`config.mk`:
```
export PLATFORM = asap7
export DESIGN_NAME = csr_gpio_io
export DESIGN_NICKNAME = d
export VERILOG_FILES = /design/src/rtl/csr_gpio_pkg.sv /design/src/rtl/csr_gpio_io_hex7seg.sv /design/src/rtl/csr_gpio_io.sv
export SDC_FILE = /design/constraint.sdc
export NUM_CORES = 1
export LEC_CHECK = 0
export BUFFER_PORTS_ARGS = -buffer_cell BUFx2_ASAP7_75t_R
export CORE_AREA = 3 3 19.3 19.5
export CORNER = TC
export CTS_CLUSTER_SIZE = 16
export DETAILED_ROUTE_END_ITERATION = 12
export DIE_AREA = 0 0 22.3 22.5
export PLACE_DENSITY = 0.78
export SETUP_SLACK_MARGIN = 20.0
export SLEW_MARGIN = 20
export SYNTH_ARGS = -nofsm -noshare
export SYNTH_HDL_FRONTEND = slang
export SYNTH_SLANG_ARGS = --single-unit
```
`constraint.sdc`:
```
# times in ps, capacitances in fF
create_clock -name clk -period 870 [get_ports clk]
set_clock_uncertainty 20 [all_clocks]
set_input_delay 43.5 -clock clk [delete_from_list [all_inputs] [get_ports clk]]
set_output_delay 43.5 -clock clk [all_outputs]
set_load 5 [all_outputs]
```
`src/rtl/csr_gpio_pkg.sv`:
```
// csr_gpio_pkg: shared constants, state type and BCD helper for the CSR GPIO responder.
package csr_gpio_pkg;

  localparam logic [11:0] CSR_IO0_ADDR = 12'hF00;
  localparam logic [11:0] CSR_IO2_ADDR = 12'hF02;

  typedef enum logic [1:0] {IDLE, CONV, DONE} gpio_state_t;

  localparam int BCD_DIGITS  = 10;
  localparam int CONV_CYCLES = 32;

  localparam logic [6:0] SEG_BLANK = 7'h7F;

  // Double-dabble correction step: every BCD nibble of 5 or more gets 3 added
  // so that the following left shift carries correctly into the next decade.
  function automatic logic [4*BCD_DIGITS-1:0] bcd_add3(input logic [4*BCD_DIGITS-1:0] bcd);
    logic [4*BCD_DIGITS-1:0] adj;
    adj = bcd;
    for (int i = 0; i < BCD_DIGITS; i++) begin
      if (bcd[4*i +: 4] >= 4'd5) begin
        adj[4*i +: 4] = bcd[4*i +: 4] + 4'd3;
      end
    end
    return adj;
  endfunction

endpackage

```
`src/rtl/csr_gpio_io_hex7seg.sv`:
```
// hex7seg: 4-bit value to active-low seven-segment pattern (bit 0 = segment a).
// Covers 0-9 for decimal display and A,b,C,d,E,F for raw hex display.
module hex7seg
  import csr_gpio_pkg::*;
(
  input  logic [3:0] i_nibble,
  output logic [6:0] o_seg
);

  // Segment lookup; a dark digit is the fallback if the table is ever incomplete.
  always_comb begin
    o_seg = SEG_BLANK;
    case (i_nibble)
      4'h0: o_seg = 7'b1000000;
      4'h1: o_seg = 7'b1111001;
      4'h2: o_seg = 7'b0100100;
      4'h3: o_seg = 7'b0110000;
      4'h4: o_seg = 7'b0011001;
      4'h5: o_seg = 7'b0010010;
      4'h6: o_seg = 7'b0000010;
      4'h7: o_seg = 7'b1111000;
      4'h8: o_seg = 7'b0000000;
      4'h9: o_seg = 7'b0010000;
      4'hA: o_seg = 7'b0001000;
      4'hB: o_seg = 7'b0000011;
      4'hC: o_seg = 7'b1000110;
      4'hD: o_seg = 7'b0100001;
      4'hE: o_seg = 7'b0000110;
      4'hF: o_seg = 7'b0001110;
      default: o_seg = SEG_BLANK;
    endcase
  end

endmodule

```
`src/rtl/csr_gpio_io.sv`:
```
// csr_gpio_io: CSR-mapped switch/display responder for the 3-stage core.
// CSR 0xF00 reads the synchronized switches, CSR 0xF02 holds a display value that
// is shown in decimal on active-low seven-segment digits.
// Build option GPIO_HEX_MODE_EN: show io2 as raw hex nibbles instead, with no
// converter (busy tied low, display follows one edge after the write).
module csr_gpio_io
  import csr_gpio_pkg::*;
#(
  parameter int SW_WIDTH    = 18,
  parameter int NUM_DIGITS  = 8,
  parameter int SYNC_STAGES = 2
) (
  input  logic                    clk,
  input  logic                    rst,
  input  logic                    csr_we,
  input  logic [11:0]             csr_addr,
  input  logic [31:0]             csr_wdata,
  output logic [31:0]             csr_rdata,
  input  logic [SW_WIDTH-1:0]     sw_in,
  output logic [7*NUM_DIGITS-1:0] hex_out,
  output logic                    busy
);

  logic [SW_WIDTH-1:0] r_sync [SYNC_STAGES];
  logic [31:0]         r_io2;
  logic [3:0]          r_digit [NUM_DIGITS];
  logic                w_io2_wr;

  assign w_io2_wr = csr_we && (csr_addr == CSR_IO2_ADDR);

  // Switch synchronizer chain; the last stage is what software sees.
  always_ff @(posedge clk or posedge rst) begin
    if (rst) begin
      for (int i = 0; i < SYNC_STAGES; i++) r_sync[i] <= '0;
    end else begin
      r_sync[0] <= sw_in;
      for (int i = 1; i < SYNC_STAGES; i++) r_sync[i] <= r_sync[i-1];
    end
  end

  // Combinational read port; during a csrrw this returns the value before the write.
  always_comb begin
    csr_rdata = '0;
    case (csr_addr)
      CSR_IO0_ADDR: csr_rdata = 32'(r_sync[SYNC_STAGES-1]);
      CSR_IO2_ADDR: csr_rdata = r_io2;
      default:      csr_rdata = '0;
    endcase
  end

  // io2 holding register, written only through CSR 0xF02.
  always_ff @(posedge clk or posedge rst) begin
    if (rst) r_io2 <= '0;
    else if (w_io2_wr) r_io2 <= csr_wdata;
  end

`ifdef GPIO_HEX_MODE_EN

  assign busy = 1'b0;

  // Hex mode: digits take the raw nibbles of the written value on the write edge.
  always_ff @(posedge clk or posedge rst) begin
    if (rst) begin
      for (int k = 0; k < NUM_DIGITS; k++) r_digit[k] <= '0;
    end else if (w_io2_wr) begin
      for (int k = 0; k < NUM_DIGITS; k++) r_digit[k] <= csr_wdata[4*k +: 4];
    end
  end

`else

  logic [4*BCD_DIGITS-1:0] r_bcd;
  logic [31:0]             r_bin;
  logic [5:0]              r_count;
  gpio_state_t             r_state;
  logic                    r_busy;
  logic [4*BCD_DIGITS-1:0] w_bcd_adj;

  assign w_bcd_adj = bcd_add3(r_bcd);
  assign busy      = r_busy;

  // Double-dabble FSM; a new write always restarts it, and only a finished
  // conversion reaches the digit registers, so abandoned values never show.
  always_ff @(posedge clk or posedge rst) begin
    if (rst) begin
      r_bcd   <= '0;
      r_bin   <= '0;
      r_count <= '0;
      r_state <= IDLE;
      r_busy  <= 1'b0;
      for (int k = 0; k < NUM_DIGITS; k++) r_digit[k] <= '0;
    end else if (w_io2_wr) begin
      r_bcd   <= '0;
      r_bin   <= csr_wdata;
      r_count <= '0;
      r_state <= CONV;
      r_busy  <= 1'b1;
    end else begin
      case (r_state)
        CONV: begin
          {r_bcd, r_bin} <= {w_bcd_adj[4*BCD_DIGITS-2:0], r_bin, 1'b0};
          r_count        <= r_count + 6'd1;
          if (r_count == 6'(CONV_CYCLES - 1)) r_state <= DONE;
        end
        DONE: begin
          for (int k = 0; k < NUM_DIGITS; k++) r_digit[k] <= r_bcd[4*k +: 4];
          r_state <= IDLE;
          r_busy  <= 1'b0;
        end
        default: begin
          r_state <= IDLE;
          r_busy  <= 1'b0;
        end
      endcase
    end
  end

`endif

  // One decoder per digit; digit 0 sits in the lowest seven bits.
  for (genvar k = 0; k < NUM_DIGITS; k++) begin : g_seg
    hex7seg u_seg (
      .i_nibble (r_digit[k]),
      .o_seg    (hex_out[7*k +: 7])
    );
  end

endmodule

```
`asap7_excerpts/config.mk`:
```
# Excerpt of asap7/config.mk
# A value set with ?= is a default, which the design's own settings replace.
export DONT_USE_CELLS          = *x1p*_ASAP7* *xp*_ASAP7*
export DONT_USE_CELLS          += SDF* ICG*
export MIN_ROUTING_LAYER       ?= M2
export MIN_CLK_ROUTING_LAYER   ?= M4
export MAX_ROUTING_LAYER       ?= M7
```
`asap7_excerpts/tech.lef`:
```
# Excerpt of asap7/lef/asap7_tech_1x_201209.lef
LAYER M1
  TYPE ROUTING ;
  DIRECTION VERTICAL ;
  PITCH 0.036 ;
  WIDTH 0.018 ;
END M1
LAYER M2
  TYPE ROUTING ;
  DIRECTION HORIZONTAL ;
  WIDTH 0.018 ;
  PITCH 0.045 0.036 ;
END M2
LAYER M3
  TYPE ROUTING ;
  DIRECTION VERTICAL ;
  PITCH 0.036 ;
  WIDTH 0.018 ;
END M3
LAYER M4
  TYPE ROUTING ;
  DIRECTION HORIZONTAL ;
  PITCH 0.048 ;
  WIDTH 0.024 ;
END M4
LAYER M5
  TYPE ROUTING ;
  DIRECTION VERTICAL ;
  PITCH 0.048 ;
  WIDTH 0.024 ;
END M5
LAYER M6
  TYPE ROUTING ;
  DIRECTION HORIZONTAL ;
  PITCH 0.064 ;
  WIDTH 0.032 ;
END M6
LAYER M7
  TYPE ROUTING ;
  DIRECTION VERTICAL ;
  PITCH 0.064 ;
  WIDTH 0.032 ;
  TYPE ROUTING ;
  DIRECTION VERTICAL ;
END M7
# Excerpt of asap7/lef/asap7sc7p5t_28_R_1x_220121a.lef
SITE asap7sc7p5t
  CLASS CORE ;
  SIZE 0.054 BY 0.270 ;
END asap7sc7p5t
```
`asap7_excerpts/setRC.tcl`:
```
# Excerpt of asap7/setRC.tcl
# kohm/um and fF/um, for estimates until the routed wires are extracted.
set_layer_rc -layer M2 -resistance 4.62311E-02 -capacitance 1.84542E-01
set_layer_rc -layer M3 -resistance 3.63251E-02 -capacitance 1.53955E-01
set_layer_rc -layer M4 -resistance 2.03083E-02 -capacitance 1.89434E-01
set_layer_rc -layer M5 -resistance 1.93005E-02 -capacitance 1.71593E-01
set_layer_rc -layer M6 -resistance 1.18619E-02 -capacitance 1.76146E-01
set_layer_rc -layer M7 -resistance 1.25311E-02 -capacitance 1.47030E-01
set_wire_rc -signal -resistance 3.23151E-02 -capacitance 1.73323E-01
set_wire_rc -clock -resistance 5.13971E-02 -capacitance 1.44549E-01
```
`asap7_excerpts/cells.lib`:
```
/* An excerpt, not the whole library; the values are those that the flow read. Cells: for some kinds
   of gate, the type with the most total area after synthesis of run 1. It also covers part of the
   worst setup path after synthesis of run 1. Delay tables are given for some arcs of that path, cut
   to the rows and columns near its slews and loads. Of an arc's conditions, only those that set its
   delay on the path are kept. The other tables are samples, cut to their first index points. All
   files have the units and conditions of the first. Everything else is left out. */
/* asap7/lib/NLDM/asap7sc7p5t_AO_RVT_TT_nldm_211120.lib.gz */
library (asap7sc7p5t_AO_RVT_TT_nldm_211120) {
  delay_model : table_lookup;
  capacitive_load_unit (1,ff);
  leakage_power_unit : "1pW";
  time_unit : "1ps";
  voltage_unit : "1V";
  nom_temperature : 25;
  nom_voltage : 0.7;
  operating_conditions (PVT_0P7V_25C) {
    process : 1;
    temperature : 25;
    voltage : 0.7;
  }
  power_lut_template (power_template_7x7_x1) {
    variable_1 : input_transition_time;
    variable_2 : total_output_net_capacitance;
  }
  cell (AO21x1_ASAP7_75t_R) {
    area : 0.08748;
    leakage_power () {
      value : 121.333;
    }
    pin (Y) {
      direction : output;
      function : "(A1 * A2) + (B)";
      max_capacitance : 46.08;
      internal_power () {
        related_pin : "B";
        when : "(!A1 * !A2)";
        rise_power (power_template_7x7_x1) {
          index_1 ("5, 10, 20");
          index_2 ("0.72, 1.44, 2.88");
          values ( \
            "0.101072, 0.105126, 0.108445", \
            "0.096912, 0.100737, 0.104178", \
            "0.092836, 0.0960597, 0.100402" \
          );
        }
      }
    }
    pin (A1) {
      direction : input;
      capacitance : 0.556025;
    }
    pin (A2) {
      direction : input;
      capacitance : 0.57002;
    }
    pin (B) {
      direction : input;
      capacitance : 0.570737;
    }
  }
}
/* asap7/lib/NLDM/asap7sc7p5t_INVBUF_RVT_TT_nldm_220122.lib.gz */
library (asap7sc7p5t_INVBUF_RVT_TT_nldm_211120) {
  lu_table_template (delay_template_7x7_x1) {
    variable_1 : input_net_transition;
    variable_2 : total_output_net_capacitance;
  }
  cell (BUFx2_ASAP7_75t_R) {
    area : 0.0729;
    pin (Y) {
      direction : output;
      function : "A";
      max_capacitance : 92.16;
      timing () {
        related_pin : "A";
        timing_sense : positive_unate;
        timing_type : combinational;
        cell_fall (delay_template_7x7_x1) {
          index_1 ("5, 10");
          index_2 ("2.88, 5.76");
          values ( \
            "21.5177, 26.7805", \
            "23.2247, 28.4881" \
          );
        }
      }
    }
    pin (A) {
      direction : input;
      capacitance : 0.534279;
    }
  }
  cell (BUFx3_ASAP7_75t_R) {
    area : 0.08748;
    pin (Y) {
      direction : output;
      function : "A";
      max_capacitance : 92.16;
      timing () {
        related_pin : "A";
        timing_sense : positive_unate;
        timing_type : combinational;
        cell_fall (delay_template_7x7_x1) {
          index_1 ("5, 10, 20");
          index_2 ("11.52, 23.04");
          values ( \
            "29.2754, 41.9648", \
            "30.9962, 43.6936", \
            "34.4761, 47.1618" \
          );
        }
      }
    }
    pin (A) {
      direction : input;
      capacitance : 0.62959;
    }
  }
}
/* asap7/lib/NLDM/asap7sc7p5t_OA_RVT_TT_nldm_211120.lib.gz */
library (asap7sc7p5t_OA_RVT_TT_nldm_211120) {
  lu_table_template (delay_template_7x7_x1) {
    variable_1 : input_net_transition;
    variable_2 : total_output_net_capacitance;
  }
  cell (OA21x2_ASAP7_75t_R) {
    area : 0.10206;
    leakage_power () {
      value : 177.822;
    }
    pin (Y) {
      direction : output;
      function : "(A1 * B) + (A2 * B)";
      max_capacitance : 92.16;
    }
    pin (A1) {
      direction : input;
      capacitance : 0.554684;
    }
    pin (A2) {
      direction : input;
      capacitance : 0.584891;
    }
    pin (B) {
      direction : input;
      capacitance : 0.572654;
    }
  }
  cell (OAI22x1_ASAP7_75t_R) {
    area : 0.1458;
    pin (Y) {
      direction : output;
      function : "(!A1 * !A2) + (!B1 * !B2)";
      max_capacitance : 46.08;
      timing () {
        related_pin : "A2";
        timing_sense : negative_unate;
        timing_type : combinational;
        when : "(!A1 * B1 * !B2)";
        cell_rise (delay_template_7x7_x1) {
          index_1 ("20, 40");
          index_2 ("2.88, 5.76, 11.52");
          values ( \
            "23.6511, 35.2029, 57.7229", \
            "30.1927, 41.9827, 64.3393" \
          );
        }
      }
    }
    pin (A1) {
      direction : input;
      capacitance : 1.07027;
    }
    pin (A2) {
      direction : input;
      capacitance : 1.2082;
    }
    pin (B1) {
      direction : input;
      capacitance : 0.978748;
    }
    pin (B2) {
      direction : input;
      capacitance : 1.12179;
    }
  }
}
/* asap7/lib/NLDM/asap7sc7p5t_SEQ_RVT_TT_nldm_220123.lib */
library (asap7sc7p5t_SEQ_RVT_TT_nldm_220123) {
  power_lut_template (passive_power_template_7x1) {
    variable_1 : input_transition_time;
  }
  cell (DFFASRHQNx1_ASAP7_75t_R) {
    area : 0.37908;
    leakage_power () {
      value : 288.555;
    }
    pin (QN) {
      direction : output;
      function : "IQN";
      max_capacitance : 46.08;
    }
    pin (CLK) {
      direction : input;
      capacitance : 0.462899;
      internal_power () {
        when : "(!D * !RESETN * !SETN * !QN)";
        rise_power (passive_power_template_7x1) {
          index_1 ("5, 10, 20");
          values ( \
            "0.267014, 0.264108, 0.259228" \
          );
        }
      }
    }
    pin (D) {
      direction : input;
      capacitance : 0.561679;
    }
    pin (RESETN) {
      direction : input;
      capacitance : 0.73979;
    }
    pin (SETN) {
      direction : input;
      capacitance : 1.07945;
    }
    ff (IQN,IQNN) {
      clear : "!SETN";
      clocked_on : "CLK";
      next_state : "!D";
      preset : "!RESETN";
    }
  }
}
/* asap7/lib/NLDM/asap7sc7p5t_SIMPLE_RVT_TT_nldm_211120.lib.gz */
library (asap7sc7p5t_SIMPLE_RVT_TT_nldm_211120) {
  lu_table_template (delay_template_7x7_x1) {
    variable_1 : input_net_transition;
    variable_2 : total_output_net_capacitance;
  }
  cell (AND3x1_ASAP7_75t_R) {
    area : 0.08748;
    leakage_power () {
      value : 100.76;
    }
    pin (Y) {
      direction : output;
      function : "(A * B * C)";
      max_capacitance : 46.08;
    }
    pin (A) {
      direction : input;
      capacitance : 0.589755;
    }
    pin (B) {
      direction : input;
      capacitance : 0.553015;
    }
    pin (C) {
      direction : input;
      capacitance : 0.55229;
    }
  }
  cell (OR2x2_ASAP7_75t_R) {
    area : 0.08748;
    pin (Y) {
      direction : output;
      function : "(A) + (B)";
      max_capacitance : 92.16;
      timing () {
        related_pin : "B";
        timing_sense : positive_unate;
        timing_type : combinational;
        cell_fall (delay_template_7x7_x1) {
          index_1 ("10, 20, 40");
          index_2 ("1.44, 2.88");
          values ( \
            "24.0987, 27.5225", \
            "27.3217, 30.7461", \
            "33.2661, 36.7419" \
          );
        }
      }
    }
    pin (A) {
      direction : input;
      capacitance : 0.506717;
    }
    pin (B) {
      direction : input;
      capacitance : 0.520764;
    }
  }
  cell (OR4x1_ASAP7_75t_R) {
    area : 0.10206;
    pin (Y) {
      direction : output;
      function : "(A) + (B) + (C) + (D)";
      max_capacitance : 46.08;
      timing () {
        related_pin : "D";
        timing_sense : positive_unate;
        timing_type : combinational;
        cell_fall (delay_template_7x7_x1) {
          index_1 ("5, 10, 20");
          index_2 ("0.72, 1.44");
          values ( \
            "36.674, 40.7448", \
            "37.6846, 41.7428", \
            "39.549, 43.6281" \
          );
        }
      }
    }
    pin (A) {
      direction : input;
      capacitance : 0.596175;
    }
    pin (B) {
      direction : input;
      capacitance : 0.551855;
    }
    pin (C) {
      direction : input;
      capacitance : 0.547777;
    }
    pin (D) {
      direction : input;
      capacitance : 0.567232;
    }
  }
}
```
=== Yosys cells after proc, flatten, opt, wreduce, memory -nomap -nowiden ===
Memories as Yosys holds them, arrays and structs flattened.
Cells that the tools add are included.

* Memories kept: 8
* Logic and storage cells: 78
* Flip-flop bits (word level): 181
* Bits in read-only memories: 896
* Output and inout port bits: 89
* Bits of input ports: 65

{| class="wikitable"
|+ Memories
! name !! words !! bits a word !! read ports !! clocked after memory_dff !! wr ports !! line !! RTL
|-
| (no name shown) || 16 || 7 || 1 || 0 || 0 || csr_gpio_io_hex7seg.sv:13 || <nowiki>case (i_nibble)</nowiki>
|-
| (no name shown) || 16 || 7 || 1 || 0 || 0 || csr_gpio_io_hex7seg.sv:13 ||
|-
| (no name shown) || 16 || 7 || 1 || 0 || 0 || csr_gpio_io_hex7seg.sv:13 ||
|-
| (no name shown) || 16 || 7 || 1 || 0 || 0 || csr_gpio_io_hex7seg.sv:13 ||
|-
| (no name shown) || 16 || 7 || 1 || 0 || 0 || csr_gpio_io_hex7seg.sv:13 ||
|-
| (no name shown) || 16 || 7 || 1 || 0 || 0 || csr_gpio_io_hex7seg.sv:13 ||
|-
| +2 memories || -- || -- || -- || -- || -- || -- ||
|}

* Eq/ne operators: 7
* $add $sub $neg: 11
* Reduce and logical (&&, ||, !) cells: 3
* Order comparisons: 10
* Bitwise operators: 1
* Mux-type cells: 22

{| class="wikitable"
|+ Operators by type and width
! cell !! count
|-
| $mux 40 || 2
|-
| $mux 32 || 2
|-
| $pmux 32 s2 || 1
|-
| $ge 4x3->1 const B || 10
|-
| $add 4x2->4 const B || 9
|-
| $mux 4 || 9
|-
| $eq 12x12->1 const B || 2
|-
| $mux 6 || 2
|-
| $add 6x1->6 const B || 1
|-
| $eq 6x5->1 const B || 1
|-
| $mux 2 || 3
|-
| $add 3x2->3 const B || 1
|-
| $mux 3 || 1
|-
| $ne 3x3->1 const B || 1
|-
| $eq 2x1->1 const B || 1
|-
| $eq 2x2->1 const B || 1
|-
| $mux 1 || 2
|-
| $ne 2x2->1 const B || 1
|-
| $reduce_and 2->1 || 1
|-
| $reduce_bool 2->1 || 1
|-
| $logic_and 1x1->1 || 1
|-
| $not 1->1 || 1
|}

=== Depth between registers and ports, before layout ===
Gate-level depths: netlist of run 1.

* Word-level depth: 4
* Depth in mapped cells: 6
* Depth with buffers taken out: 4

=== Hierarchy ===
A second synthesis of run 1 with hierarchy kept.

* Cell total of the unflattened synthesis: 1057
* Area, all modules: 148.862 um^2

{| class="wikitable"
|+ Modules (own cells, without submodules)
! module !! sequential area each (um^2) !! instances !! cells each !! area an instance (um^2)
|-
| csr_gpio_io || 65.581 || 1 || 773 || 121.422
|-
| hex7seg (g_seg[1].u_seg ...) || 0.000 || 7 || 36 || 3.470
|-
| hex7seg (g_seg[0].u_seg) || 0.000 || 1 || 32 || 3.149
|}

=== Worst setup path before layout of run 1 ===
Ideal clock, no wire load.

* Path type: input port to output port
* Start point: input port csr_addr[5]
* End point: output port csr_rdata[10]
* Setup slack: 564.8 ps
* Data required time: 806.5 ps
* Arrival: 241.7 ps
* Buffers on the path: 2
* Stages on the path: 6
* Path through: OR4x1 OR4x1 OR2x2 BUFx2 BUFx3 OAI22x1

* Longest elaborated chain between the ends: 2
* Elaborated cells on any way between the ends: 3
* Those cells by class: eq/ne (2); mux (1)

{| class="wikitable"
|+ Ends and longest elaborated chain
! element !! line !! RTL
|-
| from (decl) || csr_gpio_io.sv:16 || <nowiki>input logic [11:0] csr_addr,</nowiki>
|-
| $eq 12x12->1 || csr_gpio_io.sv:44 || <nowiki>case (csr_addr)</nowiki>
|-
| $pmux 32 s2 (*) || csr_gpio_io.sv:44 ||
|-
| to (decl) || csr_gpio_io.sv:18 || <nowiki>output logic [31:0] csr_rdata,</nowiki>
|}

Every way passes the cells marked *; elsewhere a longest branch is shown, timed or not.

=== Worst setup path in the final report of run 1 ===
* Start point: register r_state[1]
* End point: register r_bin[3]

* Longest elaborated chain between the ends: 2

{| class="wikitable"
|+ Ends and longest elaborated chain
! element !! line !! RTL
|-
| from (decl) || csr_gpio_io.sv:75 || <nowiki>gpio_state_t r_state;</nowiki>
|-
| from (signal assigned) || csr_gpio_io.sv:89 || <nowiki>r_state <= IDLE;</nowiki>
|-
| from (signal assigned) || csr_gpio_io.sv:96 || <nowiki>r_state <= CONV;</nowiki>
|-
| from (signal assigned) || csr_gpio_io.sv:103 || <nowiki>if (r_count == 6'(CONV_CYCLES - 1)) r_state <= DONE;</nowiki>
|-
| $eq 2x1->1 || csr_gpio_io.sv:99 || <nowiki>case (r_state)</nowiki>
|-
| $reduce_bool 2->1 (no source line) || -- ||
|-
| to (signal assigned) || csr_gpio_io.sv:94 || <nowiki>r_bin <= csr_wdata;</nowiki>
|-
| to (signal assigned) || csr_gpio_io.sv:101 || <nowiki>{r_bcd, r_bin} <= {w_bcd_adj[4*BCD_DIGITS-2:0], r_bin, 1'b0};</nowiki>
|-
| to (decl) || csr_gpio_io.sv:73 || <nowiki>logic [31:0] r_bin;</nowiki>
|}

Every way passes these cells.
A chain may end at the register's enable or synchronous reset.

=== The excerpt's cells in the synthesized netlist of run 1 ===
{| class="wikitable"
|+ Instances and area
! library cell !! count !! total area (um^2)
|-
| DFFASRHQNx1 || 173 || 65.581
|-
| AO21x1 || 145 || 12.685
|-
| AND3x1 || 101 || 8.835
|-
| OA21x2 || 58 || 5.919
|-
| BUFx2 || 69 || 5.030
|-
| OAI22x1 || 19 || 2.770
|-
| BUFx3 || 11 || 0.962
|-
| OR2x2 || 4 || 0.350
|-
| OR4x1 || 2 || 0.204
|-
| types not in the excerpt (22) || 413 || 41.670
|-
| all cells || 995 || 144.007
|}

=== Worst setup path after synthesis of run 1, arc by arc ===
Ideal clock, no wire load.

* Path type: input port to output port
* Arrival at the input port: 43.5 ps

{| class="wikitable"
|+ Arcs
! library cell !! arc !! edges !! input slew (ps) !! fanout !! load (fF) !! cell delay (ps)
|-
| OR4x1 || D to Y || fall to fall || 0.0 || 2 || 1.07 || 37.7
|-
| OR4x1 || D to Y || fall to fall || 16.6 || 2 || 1.04 || 40.7
|-
| OR2x2 || B to Y || fall to fall || 16.4 || 1 || 0.53 || 24.0
|-
| BUFx2 || A to Y || fall to fall || 8.2 || 5 || 4.30 || 25.2
|-
| BUFx3 || A to Y || fall to fall || 18.9 || 10 || 12.06 || 34.7
|-
| OAI22x1 || A2 to Y || fall to rise || 31.3 || 1 || 5.00 || 35.9
|}

* Arrival: 241.7 ps
* Data required time: 806.5 ps
* Setup slack: 564.8 ps

==> flow_summary.json, run 1 <==
{
  "clk_latency_ps": 87,
  "core_um2": 263,
  "grt_pass1_vias": 10489,
  "finalPower_uw": 483,
  "antennaDiodeCount": 0,
  "start_kind": "register",
  "worst_slack_ps": 442,
  "ys_seq_area_frac": 0.455,
  "clock_sinks": 173,
  "die_w_um": 22.3,
  "syn_avg_cell_area_um2": 0.145,
  "dr.pass1.iters": 4,
  "boundaryPins": 154,
  "multiInputGateArea_um2": 67.9,
  "worstPathMaxFanout": 44,
  "post-dp-hpwl_um": 2100,
  "cts.clk_slew.worst_paths_ps": 19,
  "fill_cells": 1263,
  "p_sw_uw": 149,
  "pwr-share-comb": 0.139,
  "max-vdd-ir-drop_mv": 1.97,
  "seqCellArea_um2": 65.6,
  "power_frac_seq": 0.452,
  "synth_flop_cell": "DFFASRHQNx1",
  "rsz0062_at_grt": "no",
  "ys_ff_latch": 173,
  "min_path_type": "in -> reg",
  "synth_area_um2": 144,
  "drc": 0,
  "clockBufferDepth": 2,
  "max_slew.worst_pin.slew_ps": 207,
  "crit_path_max_incr_delay_ps": 108,
  "cp_slowest_cell": "NAND2x1",
  "cts_tree": "done",
  "drv_cap": 0,
  "io_buffer_count": 153,
  "finalHoldViolCount": 0,
  "layout-area-overhead-vs-synth_pct": 26.5,
  "grt_util_all_layers": 0.0788,
  "maxSlewViolCount": 0,
  "cp_cell_sequence": "NAND2x1 -> BUFx3 -> AOI211x1 -> AO21x1 -> BUFx2",
  "critical_path_class": "reg -> reg",
  "setup_viol": 0,
  "grt-ovfl-total": 0,
  "drive_gt1_frac": 0.358,
  "avgViaCountPerCell": 7.07,
  "grt_pass1_wl_um": 5320,
  "synth.largest_area_cell": "DFFASRHQNx1",
  "finalSetupTns_ps": 0,
  "min_period_over_period": 0.492,
  "fin_crit_ps": 428,
  "leakage_uw": 0.161,
  "cp_top_family": "buffers and inverters",
  "synth_top_area_share": 0.455,
  "cp-end-kind": "register",
  "root_buffer": "BUFx4",
  "required_ps": 928,
  "whs_ps": 2.90,
  "maxSlewHeadroom": 0.353,
  "power.internal_uw": 334,
  "fin_cells": 1604,
  "pre_cts_slack_ps": 450,
  "rows": 60,
  "die_area_um2": 502,
  "ys_warn_count": 1,
  "vias": 11334,
  "place_congestion": 0.527,
  "synth_area_leaders": "DFFASRHQNx1, AO21x1, AND3x1, AOI211x1, OA21x2",
  "path_buf_inv": 2,
  "synthCells": 995,
  "die_h_um": 22.5,
  "ctsHtreeMaxLevel": 4,
  "wire_per_inst_um": 2.10,
  "grt_max_degree": 134,
  "fmax_mhz": 2330,
  "start_util": 0.547,
  "status": "complete, no violations",
  "synth_cell_types": 31,
  "drt_iter0_drc": 319,
  "cts_buffers": 17,
  "crit_arrival_ps": 486,
  "p_clk_frac": 0.409,
  "synthArstFlopShare": 1.00,
  "sw_frac_of_total": 0.308,
  "power.density_nw_per_um2": 2650,
  "final_nets": 1536,
  "dp_cells": 1361,
  "routed_wl_um": 3370,
  "postRouteAntennaNets": 0
}
[cell type report]
class / count / share of cell area
tie: 173 / 0.0415
clock buffer: 18 / 0.0194
sequential: 173 / 0.360
multi-input combinational: 657 / 0.373
timing repair buffer: 373 / 0.155
inverter: 76 / 0.0185
tap: 120 / 0.0192
clock inverter: 14 / 0.0142
[path summary, 6_finish.rpt]
path,start,to,slack (ps),depth (start not counted)
setup / recovery,r_state[1],r_bin[3],442,5
hold / removal,sw_in[16],r_sync[34],3,5
setup reg to reg,r_state[1],r_bin[3],442,5
hold reg to reg,r_sync[19],r_sync[1],23,1
max in group asynchronous,rst,r_bcd[22],668,8
min in group asynchronous,rst,busy,4,6
[repair_timing]
action | in CTS | in global routing
gates resized for setup | 0 | 0
setup buffers | 0 | 0
endpoints found under the hold margin | 122 | 20
hold buffers | 208 | 1
[through the flow]
step | util | cell area (um2)
2_1_floorplan | - | 152
3_3_place_gp | 0.608 | 160
3_5_place_dp | 0.608 | 160
4_1_cts | 0.688 | 181
5_1_grt | 0.692 | 182
6_report | 0.692 | 182
[cells by family (layout without fill, tap and decap cells)]
kind of cell,count (synthesis),after routing,share of synthesized area
AND/OR/NAND/NOR,282,282,0.174
flip-flops,173,173,0.455
buffers and inverters,164,481,0.0726
adder cells (fa/ha/maj),8,8,0.00729
AO/OA/AOI/OAI,351,351,0.272
XOR/XNOR,16,16,0.0178
other,1,173,0.000304
[worst reg2reg max path, stage delays in order, from the launching register on]
cell and delay (ps):
DFFASRHQNx1 87, NAND2x1 108, BUFx3 95, AOI211x1 62, AO21x1 30, BUFx2 20
[registers in the layout, indices dropped and copies added, names as in the netlist]
signal	cells
r_sync	36
r_digit	32
r_state	2
r_count	6
busy	1
r_bcd	32
r_io2	32
r_bin	32
[power groups by stage]
stage,Clock (uW),Sequential (uW),Combinational (uW)
4_1_cts,198,218,64.4
5_1_grt,205,219,70.5
6_report,197,218,67.2
2_1_floorplan,0,220,45.2
3_5_place_dp,0,223,50.3
3_3_place_gp,0,223,49.6
[placed cells by master, fill, tap and decap left out, types with 2 or more instances in the layout]
cell type and n:
CKINVDCx5p33 3, INVx6 2, INVx1 75, TIEHIx1 173
AO21x1 145, OAI22x1 19, BUFx3 7, AND5x1 2
OR3x1 23, XNOR2x2 7, INVx4 4, INVx5 2
AOI211x1 45, AO32x1 18, OA21x2 58, AOI21x1 38
AND2x2 22, XOR2x2 9, OR4x1 2, OR5x1 3
OAI21x1 2, NOR3x1 2, BUFx6f 2, OR2x2 4
AND3x1 101, NOR2x1 48, DFFASRHQNx1 173, AO22x1 8
BUFx2 362, OA211x2 17, MAJx2 8, CKINVDCx6p67 2
BUFx24 2, NAND2x1 66, BUFx10 16, AND4x1 9
[per-layer routing]
layer / routed length (um) / global-route usage / vias to the layer above
M1: - / - / 4259
M2: 1080 / 0.158 / 6199
M3: 1740 / 0.165 / 773
M4: 431 / 0.0397 / 101
M5: 124 / 0.0222 / 2
M6: 3 / 0 / 0
M7: 0 / 0 / -
[cell usage after synthesis, drive strengths merged, types with 2 or more instances]
| cell | n |
|---|---|
| OAI22 | 19 |
| AND5 | 2 |
| AO21 | 145 |
| AND3 | 101 |
| OR3 | 23 |
| AO22 | 8 |
| OA211 | 17 |
| INV | 76 |
| XOR2 | 9 |
| NOR2 | 48 |
| AOI21 | 38 |
| XNOR2 | 7 |
| NAND2 | 66 |
| OAI21 | 2 |
| OR5 | 3 |
| OR4 | 2 |
| BUF | 88 |
| OR2 | 4 |
| DFFASRHQN | 173 |
| AND2 | 22 |
| NOR3 | 2 |
| AO32 | 18 |
| OA21 | 58 |
| MAJ | 8 |
| AOI211 | 45 |
| AND4 | 9 |
Note: power is estimated with default switching activity, not from simulation.
==> inputs of run 2 (changes only) <==
==> constraint.sdc (replaced) <==
# times in ps, capacitances in fF
create_clock -name clk -period 420 [get_ports clk]
set_clock_uncertainty 20 [all_clocks]
set_input_delay 21 -clock clk [delete_from_list [all_inputs] [get_ports clk]]
set_output_delay 21 -clock clk [all_outputs]
set_load 5 [all_outputs]
==> flow_summary.json, run 2 (synthesis gave the netlist of run 1 again) <==
{
  "status": "complete, no violations",
  "postRouteAntennaNets": 0,
  "die_w_um": 22.3,
  "drt_iter0_drc": 337,
  "cts_tree": "done",
  "io_buffer_count": 153,
  "grt_util_all_layers": 0.0910,
  "start_util": 0.547,
  "drv_cap": 0,
  "vias": 12020,
  "worstPathMaxFanout": 11,
  "finalHoldViolCount": 0,
  "grt_pass1_vias": 11155,
  "largest_register": "r_sync",
  "rsz0062_at_grt": "no",
  "fin_cells": 1675,
  "layout-area-overhead-vs-synth_pct": 30.1,
  "drive_gt1_frac": 0.387,
  "finalPower_uw": 1030,
  "leakage_uw": 0.167,
  "min_period_over_period": 0.891,
  "drc": 0,
  "crit_path_max_incr_delay_ps": 97,
  "maxSlewHeadroom": 0.468,
  "clk_latency_ps": 87,
  "layout_common_cells": "BUFx2, DFFASRHQNx1, TIEHIx1",
  "final_nets": 1607,
  "dr.pass1.iters": 4,
  "max_slew.worst_pin.slew_ps": 170,
  "place_congestion": 0.547,
  "ff2ff_path_depth": 5,
  "rrSetupSlack_ps": 68,
  "dp_cells": 1370,
  "cts.clk_slew.worst_paths_ps": 19,
  "fin_crit_ps": 374,
  "clock_sinks": 173,
  "root_buffer": "BUFx4",
  "avgViaCountPerCell": 7.18,
  "critical_path_class": "reg -> out",
  "rows": 60,
  "largest_reg_flops": 36,
  "min_path_type": "in -> reg",
  "cp-startpoint": "r_digit[0]",
  "cp_cell_sequence": "INVx1 -> AND3x1 -> AO21x1 -> AO22x1 -> BUFx2",
  "ctsHtreeMaxLevel": 4,
  "grt_max_degree": 95,
  "cts_buffers": 17,
  "cp_slowest_cell": "DFFASRHQNx1",
  "regToRegStartpoint": "r_state[1]",
  "setup_viol": 0,
  "start_kind": "register",
  "min_path_cells": 6,
  "antennaDiodeCount": 0,
  "required_ps": 379,
  "whs_endpoint": "r_io2[26]",
  "die_h_um": 22.5,
  "grt_pass1_wl_um": 6000,
  "wire_per_inst_um": 2.31,
  "die_area_um2": 502,
  "maxSlewViolCount": 0,
  "hp-start": "csr_wdata[26]",
  "max-vdd-ir-drop_mv": 3.31,
  "cp-end-kind": "output port",
  "fill_cells": 1156,
  "post-dp-hpwl_um": 2240,
  "power.density_nw_per_um2": 5470,
  "boundaryPins": 154,
  "regToRegEndpoint": "r_digit[0]",
  "core_um2": 263,
  "final_common_cell": "BUFx2",
  "clockBufferDepth": 2,
  "finalSetupTns_ps": 0,
  "crit_arrival_ps": 333,
  "routed_wl_um": 3870,
  "grt-ovfl-total": 0,
  "fmax_mhz": 2670
}
[run 2: worst max-delay path by stage]
stage                  end  cells after the start
2_1_floorplan         busy                      1
3_3_place_gp    r_digit[2]                      5
3_5_place_dp    r_digit[3]                      5
4_1_cts        hex_out[50]                      5
5_1_grt        hex_out[15]                      5
6_report       hex_out[50]                      5
[run 2: power breakdown]
part / internal [uW] / switching (uW)
combinational: 80.8 / 68.9
clock: 208 / 215
sequential: 420 / 32.5
[run 2: metal layers]
| layer | vias to the layer above | wire length (um) | GRT usage | share of wire |
|---|---|---|---|---|
| M1 | 4401 | - | - | - |
| M2 | 6501 | 1140 | 0.175 | 0.29 |
| M3 | 978 | 2030 | 0.197 | 0.52 |
| M4 | 140 | 534 | 0.0421 | 0.14 |
| M5 | 0 | 162 | 0.0276 | 0.042 |
| M6 | 0 | 0 | 0 | 0 |
| M7 | - | 0 | 0 | 0 |
[run 2: critical path: cells and delay by family (launching register included)]
family | cells | cell delay (ps)
flops | 1 | 97
compound gates | 2 | 37
simple gates | 1 | 34
buf+inv | 2 | 79
[run 2: repair_timing]
| action | in CTS | in global routing |
|---|---|---|
| hold buffers | 273 | 0 |
| endpoints found under the hold margin | 179 | 0 |
| setup buffers | 0 | 0 |
[run 2: final cells by class]
cell class / instances / area [um2] / share of cell area
clock buffers: 19 / 3.78 / 0.0202
clock inverters: 13 / 2.74 / 0.0146
inverters: 76 / 3.38 / 0.0181
multi-input cells: 657 / 67.9 / 0.363
flip-flops and latches: 173 / 65.6 / 0.350
well taps: 120 / 3.50 / 0.0187
tie cells: 173 / 7.57 / 0.0404
repair buffers: 444 / 32.9 / 0.176
[run 2: stage by stage]
stage	setup WS, ps	instance area (um2)	utilization	hold WS [ps]
floorplan	152	152	-	-9.38
global placement	85.9	161	0.611	6.52
detailed placement	77.9	161	0.611	6.54
CTS	44.6	187	0.712	3.07
global route	29.6	187	0.712	2.16
finish	45.7	187	0.712	5.01
